`src/rtl/pix_stream_pkg.sv`:
```
// pix_stream_pkg: shared state encoding, pixel width and frame sizing helper
// for the pixel stream reader.
package pix_stream_pkg;

   localparam int PIX_W = 8;

   typedef enum logic [2:0] {
      IDLE  = 3'd0,
      RD_R  = 3'd1,
      RD_G  = 3'd2,
      RD_B  = 3'd3,
      CAP_B = 3'd4,
      OUT   = 3'd5
   } pix_state_e;

   // Bytes in one interleaved RGB frame; 2**ADDR_W must be at least this.
   function automatic int frame_bytes(input int w, input int h);
      return w * h * 3;
   endfunction

endpackage

```
`src/rtl/pix_xy_counter.sv`:
```
// pix_xy_counter: raster position counter for the pixel stream reader.
// Produces unqualified start-of-line / end-of-line / end-of-frame decodes;
// the caller gates them with its valid.
module pix_xy_counter #(
   parameter int WIDTH  = 512,
   parameter int HEIGHT = 512
) (
   input  logic clk,
   input  logic rst_n,
   input  logic clr,
   input  logic adv,
   output logic sol,
   output logic eol,
   output logic eof
);

   localparam int XW = (WIDTH  > 1) ? $clog2(WIDTH)  : 1;
   localparam int YW = (HEIGHT > 1) ? $clog2(HEIGHT) : 1;

   logic [XW-1:0] x;
   logic [YW-1:0] y;

   assign sol = (x == '0);
   assign eol = (x == XW'(WIDTH - 1));
   assign eof = eol && (y == YW'(HEIGHT - 1));

   // x runs across the line, wrapping into y; y saturates at the last line
   always_ff @(posedge clk or negedge rst_n) begin
      if (!rst_n) begin
         x <= '0;
         y <= '0;
      end else if (clr) begin
         x <= '0;
         y <= '0;
      end else if (adv) begin
         if (eol) begin
            x <= '0;
            if (y != YW'(HEIGHT - 1)) y <= y + 1'b1;
         end else begin
            x <= x + 1'b1;
         end
      end
   end

endmodule

```
`src/rtl/pixel_stream_reader.sv`:
```
// pixel_stream_reader: reads interleaved R,G,B bytes from a byte-wide
// synchronous memory (1-cycle read latency) and presents one RGB pixel per
// valid/ready handshake with sol/eol/eof flags.
// Optional: define PIX_STREAM_CKSUM_EN to add a 16-bit running checksum port.
module pixel_stream_reader
   import pix_stream_pkg::*;
#(
   parameter int WIDTH  = 512,
   parameter int HEIGHT = 512,
   parameter int ADDR_W = 20
) (
   input  logic              clk,
   input  logic              rst,
   input  logic              start,
   output logic              busy,
   output logic              done,
   output logic              mem_rd,
   output logic [ADDR_W-1:0] mem_addr,
   input  logic [PIX_W-1:0]  mem_rdata,
   output logic              pix_valid,
   input  logic              pix_ready,
   output logic [PIX_W-1:0]  pix_r,
   output logic [PIX_W-1:0]  pix_g,
   output logic [PIX_W-1:0]  pix_b,
   output logic              pix_sol,
   output logic              pix_eol,
   output logic              pix_eof
`ifdef PIX_STREAM_CKSUM_EN
  ,output logic [15:0]       cksum
`endif
);

   pix_state_e        state_q;
   logic [ADDR_W-1:0] base_q;
   logic              start_ok;
   logic              hs;
   logic              sol_raw, eol_raw, eof_raw;

   // done is part of busy so a start landing on the done cycle is dropped
   assign busy      = (state_q != IDLE) || done;
   assign start_ok  = start && !busy;
   assign pix_valid = (state_q == OUT);
   assign hs        = pix_valid && pix_ready;
   assign mem_rd    = (state_q == RD_R) || (state_q == RD_G) || (state_q == RD_B);
   assign pix_sol   = pix_valid && sol_raw;
   assign pix_eol   = pix_valid && eol_raw;
   assign pix_eof   = pix_valid && eof_raw;

   pix_xy_counter #(
      .WIDTH  (WIDTH),
      .HEIGHT (HEIGHT)
   ) u_xy (
      .clk   (clk),
      .rst_n (rst),
      .clr   (start_ok),
      .adv   (hs),
      .sol   (sol_raw),
      .eol   (eol_raw),
      .eof   (eof_raw)
   );

   // Read sequencer: address is registered so it holds between bursts;
   // each byte is captured the cycle after its read strobe.
   always_ff @(posedge clk or negedge rst) begin
      if (!rst) begin
         state_q  <= IDLE;
         base_q   <= '0;
         mem_addr <= '0;
         pix_r    <= '0;
         pix_g    <= '0;
         pix_b    <= '0;
         done     <= 1'b0;
      end else begin
         done <= 1'b0;
         case (state_q)
            IDLE: begin
               if (start_ok) begin
                  base_q   <= '0;
                  mem_addr <= '0;
                  state_q  <= RD_R;
               end
            end
            RD_R: begin
               mem_addr <= base_q + ADDR_W'(1);
               state_q  <= RD_G;
            end
            RD_G: begin
               pix_r    <= mem_rdata;
               mem_addr <= base_q + ADDR_W'(2);
               state_q  <= RD_B;
            end
            RD_B: begin
               pix_g   <= mem_rdata;
               state_q <= CAP_B;
            end
            CAP_B: begin
               pix_b   <= mem_rdata;
               state_q <= OUT;
            end
            OUT: begin
               if (pix_ready) begin
                  if (eof_raw) begin
                     done    <= 1'b1;
                     state_q <= IDLE;
                  end else begin
                     base_q   <= base_q + ADDR_W'(3);
                     mem_addr <= base_q + ADDR_W'(3);
                     state_q  <= RD_R;
                  end
               end
            end
            default: state_q <= IDLE;
         endcase
      end
   end

`ifdef PIX_STREAM_CKSUM_EN
   // Running sum of every handshaken pixel, restarted by an accepted start
   always_ff @(posedge clk or negedge rst) begin
      if (!rst)          cksum <= '0;
      else if (start_ok) cksum <= '0;
      else if (hs)       cksum <= cksum + 16'(pix_r) + 16'(pix_g) + 16'(pix_b);
   end
`endif

endmodule

```
`config.mk`:
```
export PLATFORM = ihp-sg13g2
export DESIGN_NAME = pixel_stream_reader
export DESIGN_NICKNAME = d
export VERILOG_FILES = /design/src/rtl/pix_stream_pkg.sv /design/src/rtl/pix_xy_counter.sv /design/src/rtl/pixel_stream_reader.sv
export SDC_FILE = /design/constraint.sdc
export NUM_CORES = 1
export LEC_CHECK = 0
export ABC_AREA = 1
export ABC_CLOCK_PERIOD_IN_PS = 1700
export CORE_ASPECT_RATIO = 0.8
export CORE_MARGIN = 20
export CORE_UTILIZATION = 42
export CTS_CLUSTER_DIAMETER = 80
export CTS_CLUSTER_SIZE = 6
export DETAILED_ROUTE_END_ITERATION = 8
export DONT_BUFFER_PORTS = 1
export GPL_TIMING_DRIVEN = 0
export HOLD_SLACK_MARGIN = 0.03
export PLACE_DENSITY_LB_ADDON = 0.1
export RECOVER_POWER = 50
export SYNTH_ARGS = -nofsm -noshare
export SYNTH_HDL_FRONTEND = slang
export SYNTH_SLANG_ARGS = --single-unit
```
`constraint.sdc`:
```
create_clock -name clk -period 1.7 [get_ports clk]
set_clock_uncertainty 0.05 [all_clocks]
set_input_delay 0.34 -clock clk [delete_from_list [all_inputs] [get_ports clk]]
set_output_delay 0.34 -clock clk [all_outputs]
set_load 0.02 [all_outputs]
```
## Word level (Yosys, flattened, before mapping)

Cells that the tools add are included.

| storage, ports and cells | value |
|---|---|
| register bits | 86 |
| output and inout port bits | 51 |

| operators by class | value |
|---|---|
| add/subtract/negate cells | 5 |
| equal/unequal tests | 11 |
| multiplexer cells | 19 |
| reductions and logical operators | 22 |

Operator list:

| kind | number |
|---|---|
| $pmux W20 S4 | 1 |
| $mux W9 | 7 |
| $mux W20 | 3 |
| $add A20 B2 Y20 const B | 2 |
| $pmux W20 S2 | 1 |
| $add A20 B1 Y20 const B | 1 |
| $add A9 B1 Y9 const B | 2 |
| $eq A9 B9 Y1 const B | 2 |
| $pmux W3 S6 | 1 |
| $logic_not A9 Y1 | 1 |
| $ne A9 B9 Y1 const B | 1 |
| $reduce_and A4 Y1 | 2 |
| $reduce_bool A2 Y1 | 4 |
| $eq A3 B2 Y1 const B | 2 |
| $eq A3 B3 Y1 const B | 2 |
| $logic_and A1 B1 Y1 | 6 |
| $mux W3 | 2 |
| $mux W1 | 4 |
| $ne A2 B2 Y1 const B | 2 |
| $reduce_bool A4 Y1 | 1 |
| $eq A3 B1 Y1 const B | 1 |
| $logic_not A3 Y1 | 1 |
| $logic_or A1 B1 Y1 | 3 |
| $reduce_and A3 Y1 | 1 |
| other kinds (4) | 4 |

## Logic depth before layout (Yosys ltp)

Gate-level depths: netlist of run 1.

| logic depth | value |
|---|---|
| depth in word-level cells | 6 |
| gate-level depth with buffers | 12 |

## Modules after synthesis

A second synthesis of run 1 with hierarchy kept.

| unflattened totals | value |
|---|---|
| cells, all modules | 641 |
| area total of the unflattened synthesis | 8986.7 µm² |

Modules (own cells, without submodules):

| module | times used | cells each | area an instance (µm²) | sequential area each (µm²) |
|---|---|---|---|---|
| pixel_stream_reader | 1 | 516 | 7214.0 | 3331.2 |
| pix_xy_counter | 1 | 125 | 1772.7 | 881.8 |

## Worst setup path before layout of run 1

Ideal clock, no wire load.

| timing | value |
|---|---|
| path kind | register -> output |
| start | register state_q[0] |
| end | output pix_sol |
| arrival | 1.170 ns |
| required time | 1.310 ns |
| slack | 0.140 ns |
| cell stages (with the launch flop) | 7 |
| path buffers | 1 |
| path through | dfrbpq_1 > nor2b_2 > inv_1 > nor2_2 > buf_1 > nand4_1 > nor4_1 |

| between the ends | value |
|---|---|
| cells in the longest elaborated chain, start to end | 2 |

RTL lines:

| item | RTL line | source |
|---|---|---|
| from (decl) | pixel_stream_reader.sv:33 | `pix_state_e state_q;` |
| from (signal assigned) | pixel_stream_reader.sv:66 | `state_q <= IDLE;` |
| from (signal assigned) | pixel_stream_reader.sv:80 | `state_q <= RD_R;` |
| from (signal assigned) | pixel_stream_reader.sv:85 | `state_q <= RD_G;` |
| $eq A3 B3 Y1 | pixel_stream_reader.sv:42 | `assign pix_valid = (state_q == OUT);` |
| named net pix_valid | pixel_stream_reader.sv:20 | `output logic pix_valid,` |
| $logic_and A1 B1 Y1 | pixel_stream_reader.sv:45 | `assign pix_sol = pix_valid && sol_raw;` |
| to (decl) | pixel_stream_reader.sv:25 | `output logic pix_sol,` |

The timed path passes the listed nets, and every way through them passes these cells.

## Worst setup path in the final report of run 1

| timing | value |
|---|---|
| start | register u_xy.x[1] |
| end | output pix_eof |

| between the ends | value |
|---|---|
| cells in the longest elaborated chain, start to end | 3 |

RTL lines:

| item | RTL line | source |
|---|---|---|
| from (decl) | pix_xy_counter.sv:20 | `logic [XW-1:0] x;` |
| from (signal assigned) | pix_xy_counter.sv:40 | `x <= x + 1'b1;` |
| $eq A9 B9 Y1 | pix_xy_counter.sv:24 | `assign eol = (x == XW'(WIDTH - 1));` |
| $logic_and A1 B1 Y1 | pix_xy_counter.sv:25 | `assign eof = eol && (y == YW'(HEIGHT - 1));` |
| $logic_and A1 B1 Y1 | pixel_stream_reader.sv:47 | `assign pix_eof = pix_valid && eof_raw;` |
| to (decl) | pixel_stream_reader.sv:27 | `output logic pix_eof` |

Every way passes these cells.

==> results.sh, run 1 <==
export IMPL_core_sq_um=20300
export IMPL_ioPinCount=63
export IMPL_drtIter0Drc=215
export IMPL_yosys_area_top_type="dfrbpq_1"
export IMPL_syn_avg_cell_area_sq_um=13.59
export IMPL_cp_arrival_ps=1400
export IMPL_cp_start_kind="register"
export IMPL_yosysMostFrequentCell="nand2_1"
export IMPL_ys_types=29
export IMPL_synth_seq_area_share_pct=47.05
export IMPL_insertion_delay_ps=300
export IMPL_power_total_mw=8.236
export IMPL_synthCells=659
export IMPL_rr_worst_depth=13
export IMPL_max_clock_path_buffers=2
export IMPL_r2r_start="u_xy.x[1]"
export IMPL_die_height_microns=170.6
export IMPL_rows=33
export IMPL_finalNetCount=768
export IMPL_ys_flop_type="dfrbpq_1"
export IMPL_floorplan_initialDensity_pct=44.11
export IMPL_maxSlewHeadroom_pct=87.43
export IMPL_cts_root_buffer="buf_8"
export IMPL_finalHoldViolations=0
export IMPL_io_buffers=0
export IMPL_synth_top_area_share_pct=47.05
export IMPL_syn_area_sq_um=8954
export IMPL_grt_first_pass_wirelength_microns=31740
export IMPL_hpwl_microns=14690
export IMPL_maxCapViolations=0
export IMPL_drc_errors=0
export IMPL_powerDensity_nw_per_um2=757.6
export IMPL_yosys_top_cells_count="nand2_1, dfrbpq_1, nand3_1, inv_1, o21ai_1"
export IMPL_antenna_found_initial=0
export IMPL_nWellTaps=0
export IMPL_cts_tree="done"
export IMPL_drt_vias_per_instance=6.175
export IMPL_drtPass1Iterations=4
export IMPL_drv_fanout=1
export IMPL_grt_ovfl_total=0
export IMPL_whs_ps=93.15
export IMPL_wl_per_cell_microns=27.21
export IMPL_crit_path_max_fanout=3
export IMPL_metal3_length_microns=9750
export IMPL_critPathCaptureType="primary output"
export IMPL_final_layout_size_suffix_gt1_share_pct=19.24
export IMPL_post_route_period_util_pct=105.1
export IMPL_reg2reg_to="base_q[8]"
export IMPL_synth_area_top_cells="dfrbpq_1, nand2_1, nand3_1"
export IMPL_finalMaxSlewViolations=0
export IMPL_yosys_register_bits=86
export IMPL_drt_total_wl_microns=20790
export IMPL_violations="fanout limit, setup timing"
export IMPL_gp_congestion=0.5219
export IMPL_layout_min_cycle_time_ps=1786
export IMPL_grt_pass1_vias=4744
export IMPL_hp_class="primary input to async pin"
export IMPL_metal2_length_microns=10320
export IMPL_rsz0062_at_grt="yes"
export IMPL_outcome="finished with violations"
export IMPL_finalSetupViolations=22
export IMPL_ir_drop_uv=33970
export IMPL_htree_levels=4
export IMPL_rrSetupSlack_ps=-40
export IMPL_path_class="register to primary output"
export IMPL_die_area_sq_um=34670
export IMPL_tightest_slew_ps=315.3
export IMPL_antennaDiodeCount=0
export IMPL_worst_slack_ps=-85.99
export IMPL_vias=4718
export IMPL_die_w_microns=203.2
export IMPL_drtAntennaViolNets=0
export IMPL_cts_inserted_buffers=17
export IMPL_syn_num_nets=671
export IMPL_grt_max_degree=87
export IMPL_required_ps=1310
export IMPL_hold_buffers=0
export IMPL_area_growth_pct=21.40
export IMPL_wl_metal4_microns=712
export IMPL_p_leak_nw=652.8
export IMPL_yosysWarnings=1
export IMPL_track_usage_pct=8.020
export IMPL_cts_sinks=86
export IMPL_clk_pin_slew_ps=30
export IMPL_fmax_mhz=559.9
-- cell type report --
class	count	area [sq um]
fillers	1168	9428
clock buffers	17	749.3
plain buffers	23	261.3
multi-input cells	478	4251
clock inverters	10	54.43
flip-flops and latches	86	4222
inverters	69	401.0
repair buffers	81	930.8
-- placed cells by master, fill, tap and decap left out, types with 21 or more instances in the layout --
master / Yosys / final
a21oi_1: 24 / 24
buf_1: 10 / 62
dfrbpq_1: 86 / 81
inv_1: 66 / 69
nand2_1: 198 / 157
nand2_2: 8 / 49
nand3_1: 72 / 72
nor2_1: 47 / 44
nor3_1: 22 / 21
o21ai_1: 48 / 48
-- power by group --
part           switching, mW  total [mW]  internal [mW]
registers              0.354        3.65           3.30
clock network          0.683        2.11           1.43
logic                   1.40        2.47           1.07
total                   2.44        8.24           5.80
-- how the worst max path moves through the flow --
stage                     startpoint  endpoint  depth (start not counted)
after floorplan           state_q[0]   pix_sol                          6
after CTS                 state_q[0]   pix_eof                          8
after global placement    state_q[0]   pix_sol                          6
after global routing       u_xy.x[1]   pix_eof                          7
after detailed placement  state_q[0]   pix_sol                          7
final                      u_xy.x[1]   pix_eof                          7
-- repair_timing --
item	in CTS	in global routing
resized for setup	46	69
setup endpoints to repair	43	58
pin swaps	19	18
endpoints found under the hold margin	0	0
setup buffers	49	14
-- registers in the layout, summed over array words and instances (netlist names) --
signal and cells:
pix_b 8, u_xy.x 9, state_q 3, base_q 20, pix_r 8, mem_addr 20
done 1, pix_g 8, u_xy.y 9
-- layer usage --
metal | global-route usage, % | share of wire [%]
Metal2 | 19.06 | 50
Metal3 | 13.44 | 47
Metal4 | 0.2077 | 3.4
Metal5 | 0.05973 | 0
-- stage by stage --
stage               instances  TNS [ps]  setup WS [ps]  instance area (sq um)  utilization, %
floorplan                 659         0          140.1                   8954               -
global placement          659     -2056         -291.9                   8954           44.11
detailed placement        682     -8553         -400.7                   9121           44.94
CTS                       758    -111.5         -59.76                  10530           51.87
global route              764     -5108         -192.9                  10870           53.55
finish                    764    -552.4         -85.99                  10870           53.55
-- critical path, stage by stage, from the launching register on --
cell and delay (ps):
dfrbpq_2 190, nand2_2 60, nor3_2 110, nand3_1 130, buf_1 110, nor2_2 160
inv_2 60, nor3_2 270
-- kinds of logic after synthesis --
kind of cell | after synthesis | share of synthesized area (%)
and+or+nand+nor | 394 | 36.25
buffers and inverters | 95 | 7.538
DFF | 86 | 47.05
AOI/OAI and AO/OA | 75 | 7.700
xor gates and xnor gates | 9 | 1.459
No activity file was read; power rests on OpenSTA's default activity.
==> inputs of run 2 (changes only) <==
Settings changed: BUFFER_PORTS_ARGS set to -buffer_cell sg13g2_buf_4, CORE_UTILIZATION 42 to 30, DONT_BUFFER_PORTS 1 to not set.
==> results.sh, run 2 (synthesized netlist as in run 1, its figures left out) <==
export IMPL_drtPass1Iterations=4
export IMPL_cpPeakStageDelay_ps=190
export IMPL_finalMaxSlewViolations=0
export IMPL_outcome="finished with violations"
export IMPL_final_cell_mix="nand2_1, buf_1, dfrbpq_1, inv_1, nand3_1"
export IMPL_powerDensity_nw_per_um2=709.8
export IMPL_maxCapViolations=0
export IMPL_max_clock_path_buffers=2
export IMPL_rrSetupSlack_ps=0
export IMPL_antennaDiodeCount=0
export IMPL_violations="fanout limit, setup timing"
export IMPL_rows=40
export IMPL_clk_pin_slew_ps=30
export IMPL_htree_levels=4
export IMPL_ioPinCount=63
export IMPL_nWellTaps=0
export IMPL_crit_path_max_fanout=3
export IMPL_wl_per_cell_microns=26.54
export IMPL_layout_min_cycle_time_ps=1756
export IMPL_die_w_microns=233.2
export IMPL_hpwl_microns=16740
export IMPL_path_class="register to primary output"
export IMPL_die_height_microns=194.5
export IMPL_floorplan_initialDensity_pct=30.69
export IMPL_drc_errors=0
export IMPL_crit_slowest_cell="dfrbpq_2"
export IMPL_worst_slack_ps=-56.28
export IMPL_finalSetupViolations=2
export IMPL_rsz0062_at_grt="yes"
export IMPL_cts_sinks=86
export IMPL_grt_max_degree=17
export IMPL_post_route_period_util_pct=103.3
export IMPL_insertion_delay_ps=300
export IMPL_required_ps=1310
export IMPL_antenna_found_initial=0
export IMPL_finalHoldViolations=0
export IMPL_reg_largest_list="base_q (20), mem_addr (20)"
export IMPL_track_usage_pct=6.828
export IMPL_finalNetCount=871
export IMPL_final_layout_size_suffix_gt1_share_pct=18.22
export IMPL_cts_root_buffer="buf_8"
export IMPL_drtIter0Drc=210
export IMPL_gp_congestion=0.5176
export IMPL_fmax_mhz=569.4
export IMPL_grt_first_pass_wirelength_microns=35610
export IMPL_cts_inserted_buffers=17
export IMPL_final_common_cell="nand2_1"
export IMPL_tightest_slew_ps=267.7
export IMPL_grt_ovfl_total=0
export IMPL_placed_area_sq_um=10130
export IMPL_tns_ps=-57.93
export IMPL_drv_fanout=1
export IMPL_ir_drop_uv=37830
export IMPL_drtAntennaViolNets=0
export IMPL_io_buffers=62
export IMPL_drt_total_wl_microns=23010
export IMPL_core_sq_um=29180
export IMPL_cp_arrival_ps=1370
export IMPL_drt_vias_per_instance=5.734
export IMPL_hold_buffers=0
export IMPL_cp_start_kind="register"
export IMPL_cts_tree="done"
export IMPL_utilization_pct=40.11
export IMPL_path_cells="nand3_1 > buf_1 > nor2b_2 > nand2_2 > nor2b_2 > nand3_1 > nor3_2 > buf_4"
export IMPL_die_area_sq_um=45350
export IMPL_grt_pass1_vias=5290
export IMPL_vias=4971
export IMPL_critPathCaptureType="primary output"
export IMPL_postLayoutCellArea_sq_um=11700
export IMPL_p_leak_nw=1145
export IMPL_hp_class="primary input to register"
export IMPL_area_growth_pct=30.70
export IMPL_maxSlewHeadroom_pct=89.32
## run 2: cell types whose count changed in the layout (fill, tap and decap cells not counted), sizes merged
cell / change
buf: +102
dlygate4sd2: +1
## run 2: power breakdown
group          internal [mW]  switching (mW)  total, mW
Combinational           1.12            1.63       2.75
Clock                   1.43           0.687       2.11
Sequential              3.30           0.147       3.44
## run 2: critical path: cells and delay by family, from the launching register on
kind,cells,cell delay (ps)
buffers and inverters,2,250
flip-flops,1,190
AND/OR/NAND/NOR,6,640
## run 2: metrics by stage
stage	setup slack (ps)	hold slack [ps]	power (mW)	instances
after global placement	-156.5	221.0	5.718	721
final	-56.28	199.1	8.306	867
after floorplan	140.1	211.6	4.699	659
after global routing	-201.4	166.3	8.732	867
after detailed placement	-269.6	225.7	5.861	759
after CTS	-69.14	175.7	8.128	872
## run 2: timing repair
item	in CTS	in global routing
endpoints found under the setup margin	43	54
setup buffers	86	19
pin swaps	13	15
resized for setup	31	68
## run 2: cell type report
cell class / count / area [sq um]
clock inverters: 10 / 54.43
clock buffers: 17 / 749.3
flip-flops and latches: 86 / 4226
fillers: 1910 / 17470
inverters: 69 / 393.7
repair buffers: 181 / 1744
multi-input cells: 478 / 4233
plain buffers: 26 / 303.0
## run 2: path summary, 6_finish.rpt
| check | startpoint | cells past startpoint | to |
|---|---|---|---|
| max | u_xy.y[2] | 8 | pix_eof |
| min | mem_rdata[2] | 3 | pix_r[2] |
| max reg2reg | u_xy.y[2] | 19 | u_xy.y[3] |
| min reg2reg | mem_addr[6] | 2 | mem_addr[6] |
| max in group asynchronous | rst | 5 | pix_b[7] |
| min in group asynchronous | rst | 2 | mem_addr[15] |
## run 2: routing by layer
metal,up-vias,wire [microns],track usage [%]
Metal1,2599,-,-
Metal2,2281,11430,15.38
Metal3,89,11000,12.17
Metal4,2,573,0.05715
Metal5,-,10,0
==> inputs of run 3 (changes only) <==
Settings changed: ABC_AREA 1 to not set, BUFFER_PORTS_ARGS -buffer_cell sg13g2_buf_4 to not set, DONT_BUFFER_PORTS set to 1.
==> results.sh, run 3 <==
export IMPL_antennaDiodeCount=0
export IMPL_ys_flop_type="dfrbpq_1"
export IMPL_yosys_area_top_type="dfrbpq_1"
export IMPL_placed_area_sq_um=9230
export IMPL_critPathTopFamily="simple AND/OR/NAND/NOR gates"
export IMPL_crit_buf_inv=2
export IMPL_rsz0062_at_grt="yes"
export IMPL_finalMaxSlewViolations=0
export IMPL_drt_vias_per_instance=6.775
export IMPL_io_buffers=0
export IMPL_drtPass1Iterations=5
export IMPL_finalSetupViolations=0
export IMPL_hp_class="primary input to async pin"
export IMPL_drtAntennaViolNets=0
export IMPL_postLayoutCellArea_sq_um=10630
export IMPL_post_route_period_util_pct=96.19
export IMPL_floorplan_initialDensity_pct=30.84
export IMPL_topRoutingLayerUsed="Metal4"
export IMPL_finalHoldViolations=0
export IMPL_drt_total_wl_microns=22420
export IMPL_drc_errors=0
export IMPL_ioPinCount=63
export IMPL_grt_max_degree=87
export IMPL_final_common_cell="dfrbpq_1"
export IMPL_rrSetupSlack_ps=100
export IMPL_core_sq_um=29250
export IMPL_max_clock_path_buffers=2
export IMPL_wl_metal4_microns=456
export IMPL_wl_per_cell_microns=35.03
export IMPL_ir_drop_uv=12950
export IMPL_syn_num_nets=562
export IMPL_rr_worst_depth=11
export IMPL_hpwl_microns=16180
export IMPL_cp_arrival_ps=1250
export IMPL_die_height_microns=195.1
export IMPL_place_ws_ps=-382.6
export IMPL_cts_tree="done"
export IMPL_yosysWarnings=1
export IMPL_nFillCells=1877
export IMPL_hold_buffers=0
export IMPL_cts_root_buffer="buf_8"
export IMPL_syn_area_sq_um=9019
export IMPL_antenna_found_initial=0
export IMPL_rows=40
export IMPL_path_cells="nand3b_1 > buf_4 > buf_16 > or4_1 > nor4_2"
export IMPL_die_area_sq_um=45620
export IMPL_reg2reg_to="mem_addr[12]"
export IMPL_worstSetupEndpoint="pix_sol"
export IMPL_grt_pass1_vias=4292
export IMPL_insertion_delay_ps=310
export IMPL_cts_inserted_buffers=17
export IMPL_drtIter0Drc=206
export IMPL_worst_slack_ps=64.79
export IMPL_grt_first_pass_wirelength_microns=33180
export IMPL_stdcell_count=640
export IMPL_r2r_start="base_q[7]"
export IMPL_dp_cells=579
export IMPL_crit_slowest_cell="or4_1"
export IMPL_nWellTaps=0
export IMPL_synth_top_area_share_pct=46.71
export IMPL_seq_area_sq_um=4222
export IMPL_powerDensity_nw_per_um2=740.6
export IMPL_path_class="register to primary output"
export IMPL_vias=4336
export IMPL_final_cell_mix="dfrbpq_1, buf_1, o21ai_1, nor2_1, nand2_1"
export IMPL_required_ps=1310
export IMPL_synth_seq_area_share_pct=46.71
export IMPL_yosys_register_bits=86
export IMPL_p_leak_nw=1223
export IMPL_maxCapViolations=0
export IMPL_tightest_slew_ps=297.5
export IMPL_syn_avg_cell_area_sq_um=16.40
export IMPL_layout_min_cycle_time_ps=1635
export IMPL_die_w_microns=233.9
export IMPL_multi_input_area_sq_um=4277
export IMPL_drv_fanout=1
export IMPL_maxSlewHeadroom_pct=88.13
export IMPL_path_depth=5
export IMPL_gp_congestion=0.4878
export IMPL_finalNetCount=644
export IMPL_worstSetupStartpoint="state_q[1]"
export IMPL_grt_ovfl_total=0
export IMPL_synth_area_top_cells="dfrbpq_1, o21ai_1, mux2_1"
export IMPL_outcome="finished with violations"
export IMPL_violations="fanout limit"
export IMPL_fmax_mhz=611.5
export IMPL_power_total_mw=7.872
export IMPL_ys_types=37
export IMPL_cpPeakStageDelay_ps=210
export IMPL_yosysMostFrequentCell="dfrbpq_1"
export IMPL_yosys_top_cells_count="dfrbpq_1, o21ai_1, nor2_1, nand2_1, nand3_1"
export IMPL_cp_start_kind="register"
export IMPL_metal2_length_microns=11200
export IMPL_synthCells=550
export IMPL_track_usage_pct=6.543
export IMPL_crit_path_max_fanout=8
export IMPL_cts_sinks=86
export IMPL_area_growth_pct=17.84
export IMPL_critPathCaptureType="primary output"
export IMPL_htree_levels=4
export IMPL_final_layout_size_suffix_gt1_share_pct=19.06
export IMPL_clk_pin_slew_ps=30
export IMPL_reg_largest_list="base_q (20), mem_addr (20)"
export IMPL_metal3_length_microns=10760
[run 3: routing by layer]
layer / global-route usage, % / vias up
Metal5: 0 / -
Metal4: 0 / 0
Metal3: 11.30 / 94
Metal2: 15.26 / 2080
Metal1: - / 2162
[run 3: metrics by stage]
stage	util (%)	hold WS, ps	TNS, ps
floorplan	-	234.8	0
global placement	30.84	258.4	-130.5
detailed placement	31.56	256.0	-8903
CTS	35.05	73.61	-24.15
global route	36.34	54.77	-56.03
finish	36.34	94.48	0
[run 3: logic make-up (layout without fill, tap and decap cells)]
group	Yosys count	after routing	synth area share, %
AO/OA/AOI/OAI	112	112	12.49
XOR/XNOR	30	30	4.828
buffers and inverters	72	162	7.262
flip-flops	86	86	46.71
multiplexers	31	31	6.357
AND/OR/NAND/NOR	219	219	22.35
[run 3: area by class of cell]
type | count | share of cell area (%)
clock inverter | 10 | 0.5121
timing repair buffer | 68 | 6.606
multi-input combinational | 392 | 40.24
buffer | 46 | 4.763
clock buffer | 17 | 7.050
sequential | 86 | 39.72
inverter | 21 | 1.110
[run 3: worst min path at each step]
stage	start	end	cells after the start
after floorplan	u_xy.y[6]	u_xy.y[6]	1
after global placement	u_xy.y[6]	u_xy.y[6]	1
after detailed placement	u_xy.y[6]	u_xy.y[6]	1
after CTS	mem_rdata[3]	pix_r[3]	1
after global routing	mem_rdata[3]	pix_r[3]	1
final	rst	mem_addr[5]	0
[run 3: power by group]
part	total [mW]	switching [mW]	internal, mW
logic	1.97	1.05	0.912
clock network	2.14	0.712	1.43
registers	3.77	0.415	3.35
total	7.87	2.18	5.69
[run 3: repair_timing]
| action | in CTS | in global routing |
|---|---|---|
| gates resized for setup | 35 | 41 |
| pin swaps | 7 | 23 |
| setup buffers | 13 | 26 |
| setup endpoints to repair | 50 | 47 |
